==> config.mk <==
export PLATFORM = ihp-sg13g2
export DESIGN_NAME = audio_serial_to_parallel
export DESIGN_NICKNAME = d
export VERILOG_FILES = /design/src/rtl/audio_pkg.sv /design/src/rtl/sync_edge_detect.sv /design/src/rtl/audio_serial_to_parallel.sv
export SDC_FILE = /design/constraint.sdc
export NUM_CORES = 1
export LEC_CHECK = 0
export BUFFER_PORTS_ARGS = -buffer_cell sg13g2_buf_2
export CAP_MARGIN = 20
export CORE_UTILIZATION = 25
export DETAILED_ROUTE_END_ITERATION = 6
export PLACE_DENSITY_LB_ADDON = 0.15
export SETUP_SLACK_MARGIN = 0.2
export SYNTH_ARGS = -nofsm -noshare
export SYNTH_HDL_FRONTEND = slang
export SYNTH_SLANG_ARGS = --single-unit
export TNS_END_PERCENT = 100
==> constraint.sdc <==
create_clock -name CLOCK_50 -period 7.3 [get_ports CLOCK_50]
set_clock_uncertainty 0.05 [all_clocks]
set_input_delay 2.19 -clock CLOCK_50 [delete_from_list [all_inputs] [get_ports CLOCK_50]]
set_output_delay 2.19 -clock CLOCK_50 [all_outputs]
set_load 0.01 [all_outputs]
==> src/rtl/audio_pkg.sv <==
// audio_pkg: definitions shared by the audio datapath blocks (receive
// deserializer, decimator, serializer).
//   AUDIO_WIDTH : native sample width of the audio path
//   LR_LEFT     : word-select level that marks the left channel
//   state_t     : I2S receive frame state
package audio_pkg;

  localparam int unsigned AUDIO_WIDTH = 16;
  localparam logic        LR_LEFT     = 1'b0;

  typedef enum logic [1:0] {
    IDLE,
    SLOT,
    SHIFT,
    PAD
  } state_t;

endpackage

==> src/rtl/sync_edge_detect.sv <==
// sync_edge_detect: multi-flop synchronizer for one asynchronous input,
// followed by a single-cycle edge detector on the synchronized level.
//   i_clk   : system clock
//   i_rst   : asynchronous reset, active-high
//   i_d     : asynchronous input
//   o_level : synchronized level (SYNC_STAGES cycles of delay)
//   o_rise  : one-cycle pulse on a 0->1 transition of o_level
//   o_fall  : one-cycle pulse on a 1->0 transition of o_level
module sync_edge_detect #(
  parameter int unsigned SYNC_STAGES = 2
) (
  input  logic i_clk,
  input  logic i_rst,
  input  logic i_d,
  output logic o_level,
  output logic o_rise,
  output logic o_fall
);

  logic [SYNC_STAGES-1:0] r_sync;
  logic                   r_prev;

  always_ff @(posedge i_clk or posedge i_rst) begin
    if (i_rst) begin
      r_sync <= '0;
      r_prev <= 1'b0;
    end else begin
      r_sync <= {r_sync[SYNC_STAGES-2:0], i_d};
      r_prev <= r_sync[SYNC_STAGES-1];
    end
  end

  assign o_level = r_sync[SYNC_STAGES-1];
  assign o_rise  = o_level & ~r_prev;
  assign o_fall  = ~o_level & r_prev;

endmodule

==> src/rtl/audio_serial_to_parallel.sv <==
// audio_serial_to_parallel: I2S receive deserializer for the WM8731 ADC path.
// Oversamples BCLK/LRCK/DATA on CLOCK_50, assembles MSB-first left and right
// words (skipping the I2S one-bit delay) and presents both together with a
// one-cycle strobe. A word cut short by an early LRCK edge raises FRAME_ERR
// and suppresses that frame's output update.
//   CLOCK_50     : system clock, the only clock in the block
//   RESET        : asynchronous reset, active-high
//   AUD_BCLK     : codec bit clock (asynchronous)
//   AUD_ADCLRCK  : codec word select, low = left, high = right
//   AUD_ADCDAT   : codec serial data, changes on BCLK falling edge
//   AUD_L/AUD_R  : last complete left/right words
//   AUD_OUT      : mono feed to the decimator (copy of AUD_L)
//   SAMPLE_VALID : one-cycle pulse when AUD_L/AUD_R/AUD_OUT update
//   FRAME_ERR    : one-cycle pulse when a word is truncated
module audio_serial_to_parallel
  import audio_pkg::*;
#(
  parameter int unsigned DATA_WIDTH  = AUDIO_WIDTH,
  parameter int unsigned SYNC_STAGES = 2
) (
  input  logic                  CLOCK_50,
  input  logic                  RESET,
  input  logic                  AUD_BCLK,
  input  logic                  AUD_ADCLRCK,
  input  logic                  AUD_ADCDAT,
  output logic [DATA_WIDTH-1:0] AUD_L,
  output logic [DATA_WIDTH-1:0] AUD_R,
  output logic [DATA_WIDTH-1:0] AUD_OUT,
  output logic                  SAMPLE_VALID,
  output logic                  FRAME_ERR
);

  localparam int unsigned CNT_W = $clog2(DATA_WIDTH + 1);

  logic w_bclk_level_unused;
  logic w_bclk_rise;
  logic w_bclk_fall_unused;
  logic w_lr_now;
  logic w_lr_rise;
  logic w_lr_fall;
  logic w_data;
  logic w_data_rise_unused;
  logic w_data_fall_unused;
  logic w_lr_edge;

  // All three inputs use identical synchronizers so DATA stays aligned
  // with the BCLK rising edge that qualifies it.
  sync_edge_detect #(.SYNC_STAGES(SYNC_STAGES)) u_sync_bclk (
    .i_clk   (CLOCK_50),
    .i_rst   (RESET),
    .i_d     (AUD_BCLK),
    .o_level (w_bclk_level_unused),
    .o_rise  (w_bclk_rise),
    .o_fall  (w_bclk_fall_unused)
  );

  sync_edge_detect #(.SYNC_STAGES(SYNC_STAGES)) u_sync_lrck (
    .i_clk   (CLOCK_50),
    .i_rst   (RESET),
    .i_d     (AUD_ADCLRCK),
    .o_level (w_lr_now),
    .o_rise  (w_lr_rise),
    .o_fall  (w_lr_fall)
  );

  sync_edge_detect #(.SYNC_STAGES(SYNC_STAGES)) u_sync_data (
    .i_clk   (CLOCK_50),
    .i_rst   (RESET),
    .i_d     (AUD_ADCDAT),
    .o_level (w_data),
    .o_rise  (w_data_rise_unused),
    .o_fall  (w_data_fall_unused)
  );

  assign w_lr_edge = w_lr_rise | w_lr_fall;

  state_t                r_state;
  logic [CNT_W-1:0]      r_bit_cnt;
  logic [DATA_WIDTH-1:0] r_shift;
  logic [DATA_WIDTH-1:0] r_hold_l;
  logic [DATA_WIDTH-1:0] r_hold_r;
  logic                  r_left_ok;
  logic                  r_commit;
  logic [DATA_WIDTH-1:0] w_next_word;

  assign w_next_word = {r_shift[DATA_WIDTH-2:0], w_data};

  always_ff @(posedge CLOCK_50 or posedge RESET) begin
    if (RESET) begin
      r_state      <= IDLE;
      r_bit_cnt    <= '0;
      r_shift      <= '0;
      r_hold_l     <= '0;
      r_hold_r     <= '0;
      r_left_ok    <= 1'b0;
      r_commit     <= 1'b0;
      AUD_L        <= '0;
      AUD_R        <= '0;
      AUD_OUT      <= '0;
      SAMPLE_VALID <= 1'b0;
      FRAME_ERR    <= 1'b0;
    end else begin
      SAMPLE_VALID <= 1'b0;
      FRAME_ERR    <= 1'b0;
      r_commit     <= 1'b0;

      if (r_commit) begin
        AUD_L        <= r_hold_l;
        AUD_R        <= r_hold_r;
        AUD_OUT      <= r_hold_l;
        SAMPLE_VALID <= 1'b1;
      end

      case (r_state)
        IDLE, PAD: begin
          if (w_lr_edge) begin
            r_bit_cnt <= '0;
            r_shift   <= '0;
            // A coincident BCLK rise is consumed as the one-bit delay.
            r_state   <= w_bclk_rise ? SHIFT : SLOT;
          end
        end

        SLOT, SHIFT: begin
          if (w_lr_edge) begin
            // Word cut short: drop it and poison the current frame.
            FRAME_ERR <= 1'b1;
            r_left_ok <= 1'b0;
            r_bit_cnt <= '0;
            r_shift   <= '0;
            r_state   <= w_bclk_rise ? SHIFT : SLOT;
          end else if (w_bclk_rise) begin
            if (r_state == SLOT) begin
              r_state <= SHIFT;
            end else begin
              r_shift <= w_next_word;
              if (r_bit_cnt < CNT_W'(DATA_WIDTH)) begin
                r_bit_cnt <= r_bit_cnt + 1'b1;
              end
              if (r_bit_cnt == CNT_W'(DATA_WIDTH - 1)) begin
                r_state <= PAD;
                if (w_lr_now == LR_LEFT) begin
                  r_hold_l  <= w_next_word;
                  r_left_ok <= 1'b1;
                end else begin
                  r_hold_r  <= w_next_word;
                  r_commit  <= r_left_ok;
                  r_left_ok <= 1'b0;
                end
              end
            end
          end
        end

        default: r_state <= IDLE;
      endcase
    end
  end

endmodule

Yosys cells after proc, flatten, opt, wreduce, memory -nomap -nowiden. Index checks and enable logic that the tools add are counted.

Register bits: 98. Input bits: 5. Logic and storage cells: 80.

Add/subtract/negate cells: 1. Magnitude comparators: 1. Equality and inequality tests: 10. Muxes and demuxes: 32. Bitwise operators: 9. Reductions and logical operators: 11.

Operators with widths (number): $mux 15 (4); $pmux 15 s2 (1); $mux 5 (5); $mux 1 (14); $mux 2 (6); $reduce_and 6->1 (2); $pmux 5 s2 (1); $ne 3x3->1 const B (3); $reduce_and 4->1 (2); $reduce_and 3->1 (2); $add 5x1->5 const B (1); $eq 5x4->1 const B (1); $lt 5x5->1 const B (1); $not 1->1 (5); $eq 2x2->1 const B (2); $ne 2x2->1 const B (2); $ne 4x4->1 const B (1); $pmux 2 s2 (1); $reduce_bool 2->1 (2); $reduce_or 2->1 (2); $and 1x1->1 (3); $eq 2x1->1 const B (1); $logic_not 2->1 (1); $or 1x1->1 (1).

Depth between registers and ports, before layout. Gate-level depths: netlist of run 1.

Depth after elaboration: 6. Mapped depth: 6. Depth with buffers taken out: 4.

Modules after synthesis. A second synthesis of run 1 with hierarchy kept.

Cells, all modules: 274. Area, all modules: 6992.1 µm².

Modules (own cells, without submodules): audio_serial_to_parallel (times used 1, cells each 256, area each 6480.4 µm²); sync_edge_detect (times used 3, cells each 6, area each 170.6 µm²).

Least setup slack after synthesis of run 1. Ideal clock, no wire load.

Kind: register to output. Start point: register AUD_OUT[0]. End point: output AUD_OUT[0]. Arrival time: 287 ps. Path slack: 4773 ps. Cell stages (with the launch flop): 2. Path buffers: 1. Cells stage by stage: dfrbpq_1 buf_1.

RTL lines: from (decl) (line audio_serial_to_parallel.sv:28) `output logic [DATA_WIDTH-1:0] AUD_OUT,`; from (signal assigned) (line audio_serial_to_parallel.sv:110) `AUD_OUT <= r_hold_l;`.

No word-level cell between the ends.

==> results of run 1 <==
-- metal layers --
metal | track usage | routed length (µm) | vias up
Metal5 | 0 | 0 | -
Metal4 | 0 | 19 | 0
Metal2 | 0.0938 | 5930 | 948
Metal1 | - | - | 1166
Metal3 | 0.0628 | 5060 | 5
-- worst paths after layout --
check	cells past startpoint	to	slack, ns	start
min in group asynchronous	2	r_hold_r[1]	2.17	RESET
max in group CLOCK_50	1	AUD_R[15]	4.45	AUD_R[15]
min reg2reg	0	u_sync_lrck.r_sync[1]	0.14	u_sync_lrck.r_sync[0]
max	6	AUD_R[13]	4.03	RESET
min	0	u_sync_lrck.r_sync[1]	0.14	u_sync_lrck.r_sync[0]
max reg2reg	5	r_hold_r[4]	5.67	r_bit_cnt[0]
-- final cells by class --
cell class,instances,area (µm²)
Timing Repair Buffer,81,686
Fill cell,1804,19600
Clock buffer,17,749
Inverter,2,10.9
Sequential cell,98,4800
Multi-Input combinational cell,148,1940
Clock inverter,14,76.2
-- report_power, final --
| part | internal, µW | switching, µW |
|---|---|---|
| clock | 334 | 162 |
| combinational | 5.20 | 13.6 |
| sequential | 730 | 2.14 |
-- state kept, by name (all words and copies together), names as in the netlist, 2 cells and up --
register            flops
AUD_OUT                16
AUD_R                  16
r_bit_cnt               5
r_hold_l               16
r_hold_r               16
r_shift                15
r_state                 2
u_sync_bclk.r_sync      2
u_sync_data.r_sync      2
u_sync_lrck.r_sync      2
-- cells in the mapped netlist (all sizes together) --
| library cell | instances |
|---|---|
| inv | 2 |
| nand2b | 4 |
| or2 | 1 |
| nor4 | 4 |
| and3 | 2 |
| dfrbpq | 98 |
| nor2b | 2 |
| or3 | 2 |
| and4 | 1 |
| xnor2 | 4 |
| nand2 | 33 |
| buf | 29 |
| nand3 | 1 |
| nor2 | 7 |
| xor2 | 1 |
| o21ai | 2 |
| a21oi | 18 |
| mux2 | 65 |
| a22oi | 1 |
-- worst max-delay path, cell delays in order --
cell and delay, ns:
buf_2 0.06, inv_1 0.13, buf_1 0.22, buf_1 0.24, buf_1 0.24, buf_1 0.26
-- metrics by stage --
stage,instances,util,instance area [µm²],hold WS (ns)
floorplan,277,-,7070,0.134
global placement,329,0.267,7440,0.135
detailed placement,329,0.267,7440,0.136
CTS,360,0.296,8260,0.145
global route,360,0.296,8260,0.148
finish,360,0.296,8260,0.142
-- cell families after synthesis --
kind of cell | Yosys count
DFF | 98
and+or+nand+nor | 57
muxes | 65
buffers and inverters | 31
xor gates and xnor gates | 5
AOI/OAI and AO/OA | 21
==> impl_metrics.tcl, run 1 <==
set metrics [dict create \
    postCtsHoldBufs 0 \
    synth_area_leaders "dfrbpq_1, mux2_1, nand2_1" \
    slew_headroom 0.869 \
    core_area_mm2 0.0279 \
    critPathLaunchType "primary input" \
    die_x_um 203 \
    synth_area_mm2 0.00707 \
    die_h_um 203 \
    fmax_mhz 306 \
    layout_commonest_cell "dfrbpq_1" \
    post-place-ws_ns 3.67 \
    h-tree-depth 4 \
    routedWlPerCell_um 30.6 \
    start_util 0.254 \
    grt_use_total 0.0383 \
    grt_max_degree 17 \
    violations "max-fanout violations" \
    cap_violations 0 \
    drc 0 \
    nNetsFinal 353 \
    synthMuxAreaShare 0.167 \
    cts_tree "built" \
    antenna_found_initial 0 \
    finalMaxSlewViolations 0 \
    min_period_ns 3.27 \
    fp-row-count 44 \
    cts_resized 0 \
    clock-sinks 98 \
    first_global_vias 2361 \
    ys_warn_count 1 \
    synthSimpleGateAreaFrac 0.0698 \
    drtIter0Drc 46 \
    cp-end-kind "asynchronous set/reset pin" \
    via_count 2119 \
    diodes 0 \
    synth_top_area_frac 0.679 \
    seq_area_frac_synth 0.679 \
    worstMarginPinSlew_ns 0.330 \
    insertion_delay_ns 0.30 \
    viasPerCell 5.89 \
    leakage_uw 1.28 \
    area_growth_pct 16.9 \
    synth.largest_area_cell "dfrbpq_1" \
    gp_congestion 0.486 \
    setup_viol 0 \
    drive_gt1_frac 0.206 \
    cts_max_path_buffers 2 \
    grt-ovfl-total 0 \
    routed_wl_um 11000 \
    avgSynthCellArea_um2 25.5 \
    hold_class "register to register" \
    synth_comb_area_leader "multiplexers" \
    die-area_mm2 0.0413 \
    synth_seq_cells 98 \
    required_ns 7.36 \
    status "finished, violations left" \
    crit_type "primary input to asynchronous set/reset pin" \
    postRouteAntennaNets 0 \
    clkTransAtPathRegs_ns 0.03 \
    first_pass_iters 4 \
    grt_setup_unrepaired "false" \
    syn_inst 277 \
    postCtsSetupRepairBufs 0 \
    fin_setup_tns_ns 0 \
    fin_ws_ns 4.03 \
    fin_crit_sh 0.447 \
    most-common-layout-cells "dfrbpq_1, mux2_1, buf_2, nand2_1, buf_1" \
    ios 55 \
    finalHoldViolations 0 \
    syn_nets 282 \
    hpwlAfterDp_um 7980 \
    synth_xor_area_frac 0.0103 \
    ys_types 23 \
    cts_root_buf "buf_8" \
    ir_drop_mv 1.87 \
    io_buffers 54 \
    synth_compound_area_frac 0.0272 \
    path_max_fanout 8 \
    drv_fanout 1 \
    power_uw 1250 \
    cts_buffers 17 \
    taps 0 \
    powerDensity_mw_per_mm2 151 \
    grt_pass1_wl_um 17000 \
    arrival_ns 3.33 \
]
No activity file was read; power rests on OpenSTA's default activity.
==> run 2: changes to the inputs <==
--- a/config.mk
+++ b/config.mk
@@ -5,6 +5,7 @@
 export SDC_FILE = /design/constraint.sdc
 export NUM_CORES = 1
 export LEC_CHECK = 0
+export ABC_AREA = 1
 export BUFFER_PORTS_ARGS = -buffer_cell sg13g2_buf_2
 export CAP_MARGIN = 20
 export CORE_UTILIZATION = 25
==> constraint.sdc (replaced) <==
create_clock -name CLOCK_50 -period 3.1 [get_ports CLOCK_50]
set_clock_uncertainty 0.05 [all_clocks]
set_input_delay 0.93 -clock CLOCK_50 [delete_from_list [all_inputs] [get_ports CLOCK_50]]
set_output_delay 0.93 -clock CLOCK_50 [all_outputs]
set_load 0.01 [all_outputs]
==> run 2 against run 1 <==
The flow still finishes with violations (max-fanout violations). Combinational power rose to 6.2 times the previous value. Total power up 140%. Area after synthesis increased by 4.6%. Design area up 5.6%. Sequential power increased by 140%. Core utilization is 0.27 points higher. Largest cell class unchanged. Largest power group unchanged. Highest routed layer unchanged.
==> impl_metrics.tcl, run 2 <==
set metrics [dict create \
    slowest_stage "buf_1" \
    seq_area_frac_synth 0.649 \
    insertion_delay_ns 0.30 \
    cpMostUsedCell "buf_1" \
    finalNonFillerCells 471 \
    hpwlAfterDp_um 9830 \
    violations "max-fanout violations" \
    drc 0 \
    nNetsFinal 464 \
    clkTransAtPathRegs_ns 0.03 \
    ios 55 \
    gp_congestion 0.500 \
    die_x_um 207 \
    antenna_found_initial 0 \
    route.metal4.wl_um 19 \
    yosysMostFrequentCell "nand2_1" \
    fin_setup_tns_ns 0 \
    wl_metal3_um 6830 \
    routedWlPerCell_um 28.2 \
    worstMarginPinSlew_ns 0.407 \
    hold_class "register to register" \
    grt_max_degree 17 \
    drv_fanout 1 \
    cts_resized 0 \
    cts_max_path_buffers 2 \
    leakage_uw 1.32 \
    crit_chain "buf_2 > inv_1 > buf_1 > buf_1 > buf_1" \
    synth.largest_area_cell "dfrbpq_1" \
    core_area_mm2 0.0291 \
    cp.buffers_inverters 5 \
    ys_warn_count 1 \
    fmax_mhz 577 \
    arrival_ns 1.80 \
    cap_violations 0 \
    die-area_mm2 0.0428 \
    drive_gt1_frac 0.166 \
    via_count 2723 \
    wl_metal2_um 6430 \
    cts_root_buf "buf_8" \
    first_pass_iters 4 \
    finalMaxSlewViolations 0 \
    cp_top_family "buffers and inverters" \
    status "finished, violations left" \
    setup_viol 0 \
    io_buffers 54 \
    viasPerCell 5.78 \
    grt_use_total 0.0446 \
    syn_nets 386 \
    cp-end-kind "asynchronous set/reset pin" \
    synth_common_cells "nand2_1, dfrbpq_1, mux2_1, nand4_1, buf_1" \
    fp-row-count 45 \
    postCtsHoldBufs 0 \
    synth_area_mm2 0.00739 \
    drtIter0Drc 98 \
    grt_pass1_wl_um 20900 \
    area_growth_pct 18.0 \
    finalHoldViolations 0 \
    clock-sinks 98 \
    ir_drop_mv 6.33 \
    power_uw 3040 \
    critPathLaunchType "primary input" \
    syn_inst 381 \
    cts_buffers 17 \
    yosys_most_used_dff "dfrbpq_1" \
    fillerInstances 1944 \
    postRouteAntennaNets 0 \
    die_h_um 207 \
    layout_commonest_cell "nand2_1" \
    grt_setup_unrepaired "false" \
    min_period_ns 1.73 \
    taps 0 \
    synth_top_area_frac 0.649 \
    h-tree-depth 4 \
    ys_types 19 \
    powerDensity_mw_per_mm2 349 \
    synth_seq_cells 98 \
    postCtsSetupRepairBufs 0 \
    start_util 0.254 \
    crit_path_max_incr_delay_ns 0.26 \
    final_util 0.299 \
    first_global_vias 3066 \
    cts_tree "built" \
    routed_wl_um 13300 \
    most-common-layout-cells "nand2_1, dfrbpq_1, buf_2, inv_1, buf_1" \
    avgSynthCellArea_um2 19.4 \
    diodes 0 \
    path_max_fanout 8 \
    required_ns 3.17 \
    slew_headroom 0.838 \
    synth_area_leaders "dfrbpq_1, nand2_1, mux2_1" \
    grt-ovfl-total 0 \
    crit_type "primary input to asynchronous set/reset pin" \
    placed_cells 440 \
    fin_crit_sh 0.559 \
]
run 2: changes by cell type after synthesis, moves of 3 or more:
cell | before | now
buf_1 | 25 | 28
o21ai_1 | 2 | 17
nor4_1 | 3 | 0
nor2_1 | 7 | 14
nand4_1 | 0 | 32
mux2_1 | 65 | 32
nand2_1 | 33 | 102
inv_1 | 2 | 27
xnor2_1 | 4 | 1
buf_2 | 0 | 5
a21oi_1 | 18 | 8
nand3_1 | 1 | 6
run 2: worst paths after layout:
| check | from | to | slack [ns] | depth (start not counted) |
|---|---|---|---|---|
| setup / recovery | RESET | r_hold_r[8] | 1.37 | 5 |
| min in group asynchronous | RESET | r_shift[4] | 0.95 | 2 |
| setup reg to reg | r_bit_cnt[2] | r_hold_r[7] | 1.66 | 6 |
| hold reg to reg | u_sync_lrck.r_sync[0] | u_sync_lrck.r_sync[1] | 0.14 | 0 |
| hold / removal | u_sync_lrck.r_sync[0] | u_sync_lrck.r_sync[1] | 0.14 | 0 |
| max in group CLOCK_50 | AUD_OUT[13] | AUD_OUT[13] | 1.52 | 1 |
run 2: report_power, final:
group / switching (µW) / total [µW] / internal (µW)
Combinational: 84.8 / 116 / 31.3
Clock: 382 / 1170 / 786
Sequential: 10.4 / 1760 / 1750
run 2: area by class of cell:
cell class	count	area, µm²	share of cell area
clock buffers	17	749	0.0859
inverters	27	147	0.0169
repair buffers	94	782	0.0897
multi-input cells	221	2170	0.248
flip-flops and latches	98	4800	0.550
clock inverters	14	76.2	0.00874
run 2: cell families (layout without fill, tap and decap cells):
family                    Yosys count  count (layout)  share of synthesized area
and+or+nand+nor                   163             163                      0.182
DFF                                98              98                      0.649
buffers and inverters              62             152                     0.0574
muxes                              32              32                     0.0785
AOI/OAI and AO/OA                  25              25                     0.0307
xor gates and xnor gates            1               1                    0.00196
run 2: metal layers:
layer   up-vias  global-route usage  share of wire
Metal4        0                   0         0.0014
Metal5        -                   0              0
Metal2     1228              0.0972           0.48
Metal3        8              0.0822           0.51
Metal1     1487                   -              -
run 2: through the flow:
stage          hold slack (ns)  setup slack (ns)  instance area [µm²]
2_1_floorplan            0.134             0.224                 7390
3_3_place_gp             0.135              1.04                 7900
3_5_place_dp             0.134              1.00                 7900
4_1_cts                  0.143              1.32                 8720
5_1_grt                  0.143              1.26                 8720
6_report                 0.142              1.37                 8720
==> run 3: changes to the inputs <==
==> constraint.sdc (replaced) <==
create_clock -name CLOCK_50 -period 1.75 [get_ports CLOCK_50]
set_clock_uncertainty 0.05 [all_clocks]
set_input_delay 0.525 -clock CLOCK_50 [delete_from_list [all_inputs] [get_ports CLOCK_50]]
set_output_delay 0.525 -clock CLOCK_50 [all_outputs]
set_load 0.01 [all_outputs]
==> run 3 against run 2 <==
The flow still finishes with violations (max-fanout violations). Non-clock buffer count rose by 4. Setup slack got worse by 0.92 ns. Hold slack improved by 0.00065 ns. First-iteration DRC count fell by 14%. Global-route usage fell by 0.14 points. Core utilization rose by 0.16 points. Die area did not move. Largest cell class unchanged. Clock power rose by 77%. Design area rose by 0.52%. Total power rose by 77%. Critical path depth rose by 2.
==> impl_metrics.tcl, run 3 (synthesis results as in run 2) <==
set metrics [dict create \
    grt_max_degree 17 \
    path_max_fanout 8 \
    grt_use_metal3 0.0814 \
    finalHoldViolations 0 \
    drc 0 \
    min_period_ns 1.30 \
    leakage_uw 1.32 \
    cpMostUsedCell "nand2_1" \
    die-area_mm2 0.0428 \
    ir_drop_mv 11.5 \
    placed_cells 444 \
    fin_ws_ns 0.446 \
    place_area_mm2 0.00794 \
    grt_setup_unrepaired "false" \
    final_util 0.301 \
    grt_use_total 0.0433 \
    use_metal4 0.00219 \
    cp.buffers_inverters 3 \
    first_pass_iters 4 \
    grt-ovfl-total 0 \
    cts_buffers 17 \
    worstMarginPinSlew_ns 0.331 \
    clkTransAtPathRegs_ns 0.03 \
    finalMaxSlewViolations 0 \
    cts_root_buf "buf_8" \
    cp_top_family "simple AND/OR/NAND/NOR gates" \
    die_x_um 207 \
    powerDensity_mw_per_mm2 615 \
    arrival_ns 1.43 \
    start_util 0.254 \
    violations "max-fanout violations" \
    io_buffers 54 \
    ios 55 \
    nNetsFinal 468 \
    fin_crit_sh 0.745 \
    cts_max_path_buffers 2 \
    drtIter0Drc 84 \
    diodes 0 \
    crit_type "register to register" \
    routedWlPerCell_um 27.4 \
    die_h_um 207 \
    area_growth_pct 18.6 \
    wl_metal2_um 6160 \
    postRouteAntennaNets 0 \
    cp-end-kind "register" \
    grt-busiest-layer "Metal2" \
    viasPerCell 5.85 \
    drive_gt1_frac 0.179 \
    setup_viol 0 \
    finalNonFillerCells 475 \
    layout_commonest_cell "nand2_1" \
    fmax_mhz 767 \
    antenna_found_initial 0 \
    cap_violations 0 \
    gp_congestion 0.488 \
    clock-sinks 98 \
    fp-row-count 45 \
    insertion_delay_ns 0.30 \
    critPathLaunchType "register" \
    required_ns 1.88 \
    metal2_usage 0.0899 \
    wl_metal3_um 6720 \
    first_global_vias 3038 \
    fin_setup_tns_ns 0 \
    route.metal4.wl_um 134 \
    core_area_mm2 0.0291 \
    cts_resized 0 \
    taps 0 \
    crit_chain "inv_1 > nand2_1 > nand2_1 > buf_1 > buf_1 > nand4_1 > nand2_1" \
    cts_tree "built" \
    final_area_mm2 0.00877 \
    grt_pass1_wl_um 20200 \
    hold_class "register to register" \
    status "finished, violations left" \
    crit_path_max_incr_delay_ns 0.20 \
    slowest_stage "buf_1" \
    h-tree-depth 4 \
    drv_fanout 1 \
    hpwlAfterDp_um 9730 \
    most-common-layout-cells "nand2_1, dfrbpq_1, buf_2, inv_1, buf_1" \
    post-place-ws_ns 0.443 \
    slew_headroom 0.868 \
    postCtsHoldBufs 0 \
    postCtsSetupRepairBufs 0 \
    via_count 2778 \
    routed_wl_um 13000 \
]
-- run 3: per-stage QoR --
step / hold slack, ns / power [µW]
floorplan: 0.134 / 3280
finish: 0.143 / 5390
detailed placement: 0.134 / 3350
global route: 0.147 / 5550
global placement: 0.137 / 3350
CTS: 0.142 / 5450
-- run 3: final cells by class --
type / instances / area (µm²)
Clock inverter: 14 / 76.2
Multi-Input combinational cell: 221 / 2170
Inverter: 27 / 152
Sequential cell: 98 / 4800
Timing Repair Buffer: 98 / 822
Fill cell: 1938 / 20400
Clock buffer: 17 / 749
-- run 3: power breakdown --
| part | internal [µW] | switching, µW |
|---|---|---|
| logic | 57.2 | 155 |
| registers | 3090 | 19.5 |
| clock network | 1390 | 675 |
| total | 4540 | 849 |
-- run 3: final timing paths --
check / from / endpoint / slack, ns / cells after the start
setup / recovery: r_state[1] / r_hold_l[13] / 0.45 / 7
hold / removal: u_sync_lrck.r_sync[0] / u_sync_lrck.r_sync[1] / 0.14 / 0
setup reg to reg: r_state[1] / r_hold_l[13] / 0.45 / 7
hold reg to reg: u_sync_lrck.r_sync[0] / u_sync_lrck.r_sync[1] / 0.14 / 0
max in group asynchronous: RESET / AUD_OUT[7] / 0.78 / 4
min in group asynchronous: RESET / r_hold_r[0] / 0.57 / 3
-- run 3: worst reg2reg max path, delay by kind of cell, from the launching register on --
| family | cells | stage delay (ns) |
|---|---|---|
| AND/OR/NAND/NOR | 4 | 0.52 |
| buffers and inverters | 3 | 0.44 |
| flip-flops | 1 | 0.17 |
-- run 3: per-layer routing --
layer / share of wire / vias up
Metal5: 0 / -
Metal4: 0.010 / 2
Metal3: 0.52 / 22
Metal2: 0.47 / 1250
Metal1: - / 1504
